$ cat config.mk
export PLATFORM = asap7
export DESIGN_NAME = reg32_serializer
export DESIGN_NICKNAME = d
export VERILOG_FILES = /design/src/rtl/serializer_pkg.sv /design/src/rtl/ser_bit_counter.sv /design/src/rtl/reg32_serializer.sv
export SDC_FILE = /design/constraint.sdc
export NUM_CORES = 1
export LEC_CHECK = 0
export BUFFER_PORTS_ARGS = -buffer_cell BUFx2_ASAP7_75t_R
export CAP_MARGIN = 5
export CORE_MARGIN = 2
export CORE_UTILIZATION = 27
export CORNER = BC
export DETAILED_ROUTE_END_ITERATION = 12
export PLACE_DENSITY = 0.47
export SYNTH_ARGS = -nofsm -noshare
export SYNTH_HDL_FRONTEND = slang
export SYNTH_SLANG_ARGS = --single-unit
$ cat constraint.sdc
# times in ps, capacitances in fF
create_clock -name cl -period 320 [get_ports cl]
set_input_delay 48 -clock cl [delete_from_list [all_inputs] [get_ports cl]]
set_output_delay 48 -clock cl [all_outputs]
set_load 1 [all_outputs]
$ cat src/rtl/serializer_pkg.sv
// rtl/serializer_pkg.sv - shared types and helpers for the word serializer
package serializer_pkg;

    typedef enum logic {
        IDLE  = 1'b0,
        SHIFT = 1'b1
    } ser_state_t;

    localparam int SER_WIDTH_DEF = 32;

    function automatic int ser_cnt_width(input int width);
        return $clog2(width + 1);
    endfunction

endpackage

$ cat src/rtl/ser_bit_counter.sv
// rtl/ser_bit_counter.sv - saturating bit counter with terminal-count strobe
module ser_bit_counter
    import serializer_pkg::*;
#(
    parameter int WIDTH = SER_WIDTH_DEF
) (
    input  logic cl,
    input  logic cr_n,
    input  logic clr_i,
    input  logic en_i,
    output logic tc_o
);

    localparam int CW = ser_cnt_width(WIDTH);
    localparam logic [CW-1:0] CNT_LAST = CW'(WIDTH - 1);
    localparam logic [CW-1:0] CNT_MAX  = CW'(WIDTH);

    logic [CW-1:0] cnt_q;
    logic [CW-1:0] cnt_d;

    // Stops at WIDTH so a stray enable can never wrap the count.
    always_comb begin
        cnt_d = cnt_q;
        if (clr_i) begin
            cnt_d = '0;
        end else if (en_i && (cnt_q != CNT_MAX)) begin
            cnt_d = cnt_q + 1'b1;
        end
    end

    always_ff @(posedge cl or negedge cr_n) begin
        if (!cr_n) begin
            cnt_q <= '0;
        end else begin
            cnt_q <= cnt_d;
        end
    end

    // Strobes on the increment that takes the count to WIDTH.
    assign tc_o = en_i && !clr_i && (cnt_q == CNT_LAST);

endmodule

$ cat src/rtl/reg32_serializer.sv
// rtl/reg32_serializer.sv - loadable word register drained over a valid/ready serial port
module reg32_serializer
    import serializer_pkg::*;
#(
    parameter int WIDTH     = SER_WIDTH_DEF,
    parameter int MSB_FIRST = 1
) (
    input  logic             cl,
    input  logic             cr_n,
    input  logic [WIDTH-1:0] Di,
    input  logic             Load,
    output logic [WIDTH-1:0] Dot,
    output logic             busy,
    output logic             ser_out,
    output logic             ser_valid,
    input  logic             ser_ready,
    output logic             done
);

    ser_state_t       state_q, state_d;
    logic [WIDTH-1:0] shreg_q, shreg_d;
    logic [WIDTH-1:0] dot_q, dot_d;
    logic             done_q, done_d;
    logic             cnt_clr;
    logic             handshake;
    logic             last_bit;

    assign handshake = (state_q == SHIFT) && ser_ready;

    ser_bit_counter #(
        .WIDTH (WIDTH)
    ) u_bit_counter (
        .cl    (cl),
        .cr_n  (cr_n),
        .clr_i (cnt_clr),
        .en_i  (handshake),
        .tc_o  (last_bit)
    );

    always_comb begin
        state_d = state_q;
        shreg_d = shreg_q;
        dot_d   = dot_q;
        done_d  = 1'b0;
        cnt_clr = 1'b0;
        case (state_q)
            IDLE: begin
                if (Load) begin
                    shreg_d = Di;
                    dot_d   = Di;
                    cnt_clr = 1'b1;
                    state_d = SHIFT;
                end
            end
            SHIFT: begin
                // Load is deliberately ignored here; the word in flight finishes untouched.
                if (handshake) begin
                    shreg_d = (MSB_FIRST != 0) ? (shreg_q << 1) : (shreg_q >> 1);
                    if (last_bit) begin
                        state_d = IDLE;
                        done_d  = 1'b1;
                    end
                end
            end
            default: state_d = IDLE;
        endcase
    end

    always_ff @(posedge cl or negedge cr_n) begin
        if (!cr_n) begin
            state_q <= IDLE;
            shreg_q <= '0;
            dot_q   <= '0;
            done_q  <= 1'b0;
        end else begin
            state_q <= state_d;
            shreg_q <= shreg_d;
            dot_q   <= dot_d;
            done_q  <= done_d;
        end
    end

    assign Dot       = dot_q;
    assign busy      = (state_q == SHIFT);
    assign ser_valid = (state_q == SHIFT);
    assign done      = done_q;
    // Cleared shift register keeps ser_out low whenever ser_valid is low.
    assign ser_out   = (MSB_FIRST != 0) ? shreg_q[WIDTH-1] : shreg_q[0];

endmodule

=== Yosys cells after proc, flatten, opt, wreduce, memory -nomap -nowiden ===
Cells that the tools add are included.

* Eq/ne operators: 4
* Order comparisons: 0
* Add/sub/neg operators: 1
* Bitwise logic cells: 1
* Multipliers: 0
* Multiplexer cells: 13
* Reduce and logical (&&, ||, !) cells: 8
* Div/mod/pow operators: 0
* Shift operators: 0

{| class="wikitable"
|+ Operator list
! cell !! number
|-
| $mux 32 || 2
|-
| $pmux 32 s2 || 1
|-
| $mux 6 || 2
|-
| $mux 1 || 7
|-
| $add 6x1->6 const B || 1
|-
| $eq 6x5->1 const B || 1
|-
| $ne 6x6->1 const B || 1
|-
| $logic_and 1x1->1 || 4
|-
| $reduce_and 2->1 || 2
|-
| $ne 2x1->1 const B || 1
|-
| $ne 2x2->1 const B || 1
|-
| $pmux 1 s2 || 1
|-
| $reduce_bool 2->1 || 1
|-
| $logic_not 1->1 || 1
|-
| $not 1->1 || 1
|}

* Word-level logic and storage cells: 32
* Input bits: 36
* Memories kept: 0
* ROM bits: 0
* Bits in registers: 72
* Bits in writable memories: 0
* Latch bits: 0
* Output and inout port bits: 36

=== Longest topological paths before layout ===
Gate-level depths: netlist (run 1).

* Depth after elaboration: 8
* Depth in mapped cells: 5

=== Hierarchy ===
A second synthesis (run 1) with hierarchy kept.

* Cell total of the unflattened synthesis: 375
* Area, all modules: 55.185 um^2

{| class="wikitable"
|+ Modules (own cells, without submodules)
! module !! instances !! cells an instance !! area each (um^2)
|-
| reg32_serializer || 1 || 337 || 49.834
|-
| ser_bit_counter || 1 || 38 || 5.351
|}

=== Worst setup path after synthesis (run 1) ===
Ideal clock, no wire load.

* Path kind: register to register
* Start point: register state_q (netlist: busy)
* End point: register shreg_q[23]
* Data required time: 304.8 ps
* Clock period less this slack: 169.2 ps
* Arrival: 154.0 ps
* Stages on the path, launching flop included: 6
* Path slack: 150.8 ps
* Setup time: 15.2 ps
* Cell sequence: DFFASRHQNx1 -> AND2x4 -> AO21x2 -> BUFx6f -> OA211x2 -> AOI21x1

* Cells in the longest elaborated chain, start to end: 3
* Elaborated cells between the ends (all ways): 6
* Those cells by class: eq/ne (2); mux (1); bitwise (1); reduce/logical (2)

{| class="wikitable"
|+ RTL lines
! element !! line !! RTL
|-
| start, declared || reg32_serializer.sv:20 || <nowiki>ser_state_t state_q, state_d;</nowiki>
|-
| start signal, assigned || reg32_serializer.sv:76 || <nowiki>state_q <= state_d;</nowiki>
|-
| $logic_and 1x1->1 or $not 1->1 (tied branches) || n/a ||
|-
| $ne 2x1->1 (no line) or $ne 2x2->1 (tied branches) || n/a ||
|-
| $reduce_and 2->1 (no line) || n/a ||
|-
| end signal, assigned || reg32_serializer.sv:77 || <nowiki>shreg_q <= shreg_d;</nowiki>
|-
| end, declared || reg32_serializer.sv:21 || <nowiki>logic [WIDTH-1:0] shreg_q, shreg_d;</nowiki>
|}

Parallel ways exist; a longest one is shown, timed or not.
A chain may end at the register's enable or synchronous reset.

=== Worst setup path in the final report (run 1) ===
* Start point: register state_q (netlist: busy)
* End point: register u_bit_counter.cnt_q[2]

* Cells in the longest elaborated chain, start to end: 3
* Elaborated cells between the ends (all ways): 5
* Those cells by class: mux (2); reduce/logical (3)

{| class="wikitable"
|+ RTL lines
! element !! line !! RTL
|-
| $logic_and 1x1->1 || reg32_serializer.sv:28 || <nowiki>assign handshake = (state_q == SHIFT) && ser_ready;</nowiki>
|-
| $logic_and 1x1->1 || ser_bit_counter.sv:26 || <nowiki>end else if (en_i && (cnt_q != CNT_MAX)) begin</nowiki>
|-
| $reduce_bool 2->1 (no line) || n/a ||
|-
| end signal, assigned || ser_bit_counter.sv:35 || <nowiki>cnt_q <= cnt_d;</nowiki>
|-
| end, declared || ser_bit_counter.sv:18 || <nowiki>logic [CW-1:0] cnt_q;</nowiki>
|}

Parallel ways exist; a longest one is shown, timed or not.

==> results of run 1 <==
## power by group through the flow
| stage | combinational (mW) | sequential (mW) | clock (mW) |
|---|---|---|---|
| global route | 0.787 | 0.669 | 0.302 |
| CTS | 0.751 | 0.661 | 0.292 |
| floorplan | 0.602 | 0.660 | 0 |
| finish | 0.740 | 0.660 | 0.287 |
| detailed placement | 0.748 | 0.671 | 0 |
| global placement | 0.736 | 0.670 | 0 |
## routing by layer
metal | global-route usage | up-vias | wire length, um
M1 | - | 1292 | -
M2 | 0.0998 | 1959 | 465
M3 | 0.0823 | 181 | 507
M4 | 0.0238 | 46 | 109
M5 | 0.0195 | 0 | 51
M6 | 0 | 0 | 0
M7 | 0 | - | 0
## cells in the mapped netlist
cell	instances
AND3x1	34
AOI21x1	32
AO21x2	1
OR4x1	2
NOR2x1	1
OAI21x1	4
TIEHIx1	1
AOI211x1	1
AND4x1	3
OA21x2	2
BUFx3	3
BUFx6f	3
NAND2x1	33
AND2x4	1
INVx3	1
INVx1	39
AND2x2	1
BUFx2	19
OR3x1	2
DFFASRHQNx1	72
OA211x2	32
AO21x1	35
XNOR2x2	1
## flip-flops by register name, indices dropped and copies added, names as in the netlist
name and cells:
u_bit_counter.cnt_q 6, busy 1, done 1, Dot 32, shreg_q 32
## how the worst min path moves through the flow
stage,startpoint,end,slack (ps),cells after the start
floorplan,cr_n,Dot[0],31,0
global placement,shreg_q[7],shreg_q[7],38,1
detailed placement,shreg_q[22],shreg_q[22],38,1
CTS,ser_ready,done,16,2
global route,ser_ready,done,16,2
finish,ser_ready,done,19,2
## cells by family (layout without fill, tap and decap cells)
family	count (synthesis)	after routing
other	1	72
DFF	72	72
and+or+nand+nor	77	77
xor gates and xnor gates	1	1
AOI/OAI and AO/OA	107	107
buffers and inverters	65	135
## worst max-delay path, delay by kind of cell, from the launching register on
kind,cells,cell delay (ps)
compound gates,2,27
buf+inv,2,77
simple gates,1,60
flops,1,58
## cell type report
| cell class | count | area, um2 |
|---|---|---|
| Clock buffer | 14 | 1.92 |
| Clock inverter | 2 | 0.190 |
| Fill cell | 905 | 117 |
| Inverter | 40 | 1.78 |
| Multi-Input combinational cell | 185 | 18.5 |
| Sequential cell | 72 | 27.3 |
| Tap cell | 98 | 2.86 |
| Tie cell | 72 | 3.15 |
| Timing Repair Buffer | 79 | 6.23 |
## per-stage QoR
step | power (mW) | std cells | cell area, um2
2_1_floorplan | 1.26 | 394 | 52.8
3_3_place_gp | 1.41 | 545 | 59.5
3_5_place_dp | 1.42 | 546 | 59.8
4_1_cts | 1.70 | 562 | 61.9
5_1_grt | 1.76 | 562 | 61.9
6_report | 1.69 | 562 | 61.9
==> results.cfg, run 1 <==
[run_status]
run_status = completed

[yosys]
avgSynthCellArea_um2 = 0.154
ys.warnings.count = 1
combinational_family_with_the_most_area_after_synthesis = compound AO/OA/AOI/OAI gates
netlist-cell-type-count = 23
synthAdderAreaFrac = 0
synth-xor-area-share = 0.00323
synthesized_area_fraction_occupied_by_ao_oa_aoi_and_oai_cells = 0.231
synth_area_um2 = 49.7
yosysTopAreaCellShare = 0.549
synth.ff_latch_count = 72
post-synth-top-area-cell = DFFASRHQNx1
synth.top_cells.by_area = DFFASRHQNx1, AOI21x1, OA211x2
synthesis.instances = 323
synth_seq_area_share = 0.549
synth_simple_gate_area_share = 0.138

[finish]
insertedDiodeCount = 0
layout-drive-gt1-share = 0.289
final_nets = 495
fin_util = 0.347
layout.cells.most_common_list = DFFASRHQNx1, TIEHIx1, BUFx2
synthToLayoutAreaGrowth_pct = 24.6

[die]
core_um2 = 179
die_w_um = 17.6
core.rowCount = 49
die_y_um = 17.6
floorplan.die_area_um2 = 309
floorplan.initialDensity = 0.278
number_of_top_level_design_ports = 72

[sta]
final_total_negative_setup_slack_ps = 0
max_clock_freq_ghz = 3.81
timing.final.crit_share = 0.821
worst_pin_slew_ps = 160
finalClockSkew_ps = 2.93
rsz_0062_raised_after_global_routing = false
min_period_ps = 263
hold_slack_ps = 18.6
finalHoldViolCount = 0
final_critical_path_setup_slack_ps = 57.4
finalMaxSlewViolations = 0
max-slew-margin-rel = 0.499
finalSetupViolCount = 0

[power_and_ir_drop]
share_seq_of_total_power = 0.391
internal-power_mw = 1.08
power-per-cell-area_nw_per_um2 = 27200
power.ir.vdd_worst_mv = 4.24
share_comb_of_total_power = 0.439
switching_power_mw = 0.602
leakage_nw = 28.0
switching_share = 0.357
clock_power_share = 0.170

[setup_path]
r2r-start = busy
criticalPathCategory = reg2reg
crit_path_max_fanout = 82
critical_path.slowest_cell = NAND2x1
endpoint_kind = flop
origin_of_the_worst_setup_path = busy
timing.critical_path.to = u_bit_counter.cnt_q[2]
rrSetupSlack_ps = 57
worst_ep_required_time_ps = 356
critical_path_arrival_ps = 298
worst_case_reg_to_reg_path_depth = 5
cpPeakStageDelay_ps = 60
worstSetupStartpointType = flop
reg2reg_to = u_bit_counter.cnt_q[2]
path_cells = BUFx6f > NAND2x1 > BUFx3 > OAI21x1 > AOI21x1

[clocking]
cts_tree = done
cts.htree.levels = 3
cts.root.buffer_cell = BUFx4
cts_num_sinks = 72
clk_pin_slew_worst_setup_hold_paths_ps = 17
numCtsBuffers = 9
holdBufCountCts = 0
postCtsSetupBuffers = 0
clk-insertion-delay-late_ps = 48
clock_path_buffers = 2
post_cts_resized = 0

[detailed_routing]
first_iter_violations = 67
post_dr_wirelength_cell_um = 2.02
detail_route.wirelength_um = 1130
drt_pass_1_iters = 4
drc = 0
drtAntennaViolNets = 0
route.detailed.vias_per_inst = 6.19
via_count = 3478

[worst_hold_path]
hold_class = in2reg

[placed_design]
dp_hpwl_um = 786
routabilityCongestion = 0.538
placement.io_buffers = 71
pre_cts_slack_ps = 67.3

[global_routing]
grt_start_max_net_pins = 83
globalRoute.totalOverflow = 0
grt_pass1_vias = 3289
grt_first_pass_wirelength_um = 1760
gr-usage-all-layers = 0.0457

[job]
cap_violations = 0
No activity file was read; power rests on OpenSTA's default activity.
==> run 2: changes to the inputs <==
PLACE_DENSITY = 0.49   (was 0.47)
clock period = 230 ps   (was 320 ps; I/O delays follow)
==> run 2 against run 1 <==
  * Count of clock-buffer cells in the layout is the same
  * Fmax grew 24%
  * First-iteration DRC count grew 3.0%
  * Power grew 34%
  * Worst setup slack lost 40 ps
  * Global-route usage shrank 0.063 points
  * Critical path type unchanged
  * Largest cell class unchanged
==> results.cfg, run 2 (synthesized netlist as in run 1, its figures left out) <==
[sta]
max_clock_freq_ghz = 4.71
rsz_0062_raised_after_global_routing = false
worst_pin_slew_ps = 108
min_period_ps = 212
final_total_negative_setup_slack_ps = 0
finalClockSkew_ps = 2.81
timing.final.crit_share = 0.922
finalSetupViolCount = 0
finalMaxSlewViolations = 0
max-slew-margin-rel = 0.662
finalHoldViolCount = 0

[clocking]
clk_pin_slew_worst_setup_hold_paths_ps = 17
cts_tree = done
numCtsBuffers = 9
clock_path_buffers = 2
cts_num_sinks = 72
cts.htree.levels = 3
cts.root.buffer_cell = BUFx4
clk-insertion-delay-late_ps = 47
post_cts_resized = 0

[run_status]
run_status = completed

[global_routing]
grt_start_max_net_pins = 42
grt_pass1_vias = 3221
gr-usage-all-layers = 0.0450
grt_first_pass_wirelength_um = 1750
globalRoute.totalOverflow = 0

[die]
floorplan.initialDensity = 0.278
core.rowCount = 49
core_um2 = 179
die_w_um = 17.6
die_y_um = 17.6
floorplan.die_area_um2 = 309
number_of_top_level_design_ports = 72

[placed_design]
placement.io_buffers = 71
dp_hpwl_um = 790
placedCellCount = 550
routabilityCongestion = 0.511
placement.cell_area_um2 = 59.9

[finish]
layout.cells.non_filler = 565
insertedDiodeCount = 0
fin_util = 0.345
layout-drive-gt1-share = 0.293
layout_commonest_cell = BUFx2
stdcell_area_um2 = 61.5
synthToLayoutAreaGrowth_pct = 23.8
fill_cell_instance_count_of_the_final_layout = 873
layout.cells.most_common_list = BUFx2, DFFASRHQNx1, TIEHIx1
final_nets = 500

[detailed_routing]
drc = 0
detail_route.wirelength_um = 1120
via_count = 3460
route.detailed.vias_per_inst = 6.12
drtAntennaViolNets = 0
first_iter_violations = 69
drt_pass_1_iters = 4
post_dr_wirelength_cell_um = 1.98

[setup_path]
cpPeakStageDelay_ps = 59
path_cells = AND2x4 > AO21x2 > OA211x2 > AOI21x1
crit_path_max_fanout = 34
critical_path.slowest_cell = DFFASRHQNx1
criticalPathCategory = reg2reg
worstSetupStartpointType = flop
endpoint_kind = flop
worst_ep_required_time_ps = 262
critical_path_arrival_ps = 244

[power_and_ir_drop]
power.ir.vdd_worst_mv = 5.24
power-per-cell-area_nw_per_um2 = 36700
leakage_nw = 27.5

[job]
cap_violations = 0

[worst_hold_path]
hold_class = in2async
==> run 2: power by group <==
| part | switching (mW) | internal (mW) |
|---|---|---|
| Sequential | 0.132 | 0.789 |
| Clock | 0.159 | 0.158 |
| Combinational | 0.528 | 0.493 |
==> run 2: worst paths after layout <==
check / slack (ps) / to / startpoint / cells after the start
max: 18 / shreg_q[31] / busy / 4
min: 3 / Dot[30] / cr_n / 2
max reg2reg: 18 / shreg_q[31] / busy / 4
min reg2reg: 38 / shreg_q[17] / shreg_q[17] / 1
max in group asynchronous: 165 / Dot[18] / cr_n / 3
min in group cl: 6 / done / ser_ready / 2
==> run 2: worst max-delay path, delay by kind of cell (launching register included) <==
family	cells	cell delay [ps]
AND/OR/NAND/NOR	1	25
AO/OA/AOI/OAI	3	98
flip-flops	1	59
==> run 2: what timing repair did <==
item / 4_1_cts / 5_1_grt
hold buffers: 1 / 0
hold endpoints to repair: 13 / 0
setup buffers: 0 / 0
==> run 2: layout make-up <==
type | instances | area, um2 | area share
tap | 98 | 2.86 | 0.0464
timing repair buffer | 84 | 6.42 | 0.104
sequential | 72 | 27.3 | 0.443
multi-input combinational | 185 | 18.5 | 0.301
tie | 72 | 3.15 | 0.0512
clock buffer | 14 | 1.55 | 0.0251
inverter | 40 | 1.78 | 0.0289
==> run 2: layer usage <==
layer,wire [um],part of all wire,GRT usage,vias to the layer above
M4,99,0.089,0.0242,49
M5,50,0.045,0.0179,2
M2,473,0.42,0.101,1953
M6,0,0,0,0
M7,0,0,0,-
M1,-,-,-,1300
M3,493,0.44,0.0795,156
==> run 2: stage by stage <==
step,hold WS [ps],setup WS [ps],total power [mW]
2_1_floorplan,17.6,60.8,1.76
3_3_place_gp,38.3,35.7,1.96
3_5_place_dp,38.3,31.3,1.97
4_1_cts,2.24,29.1,2.29
5_1_grt,0.587,13.1,2.36
6_report,2.90,17.9,2.26
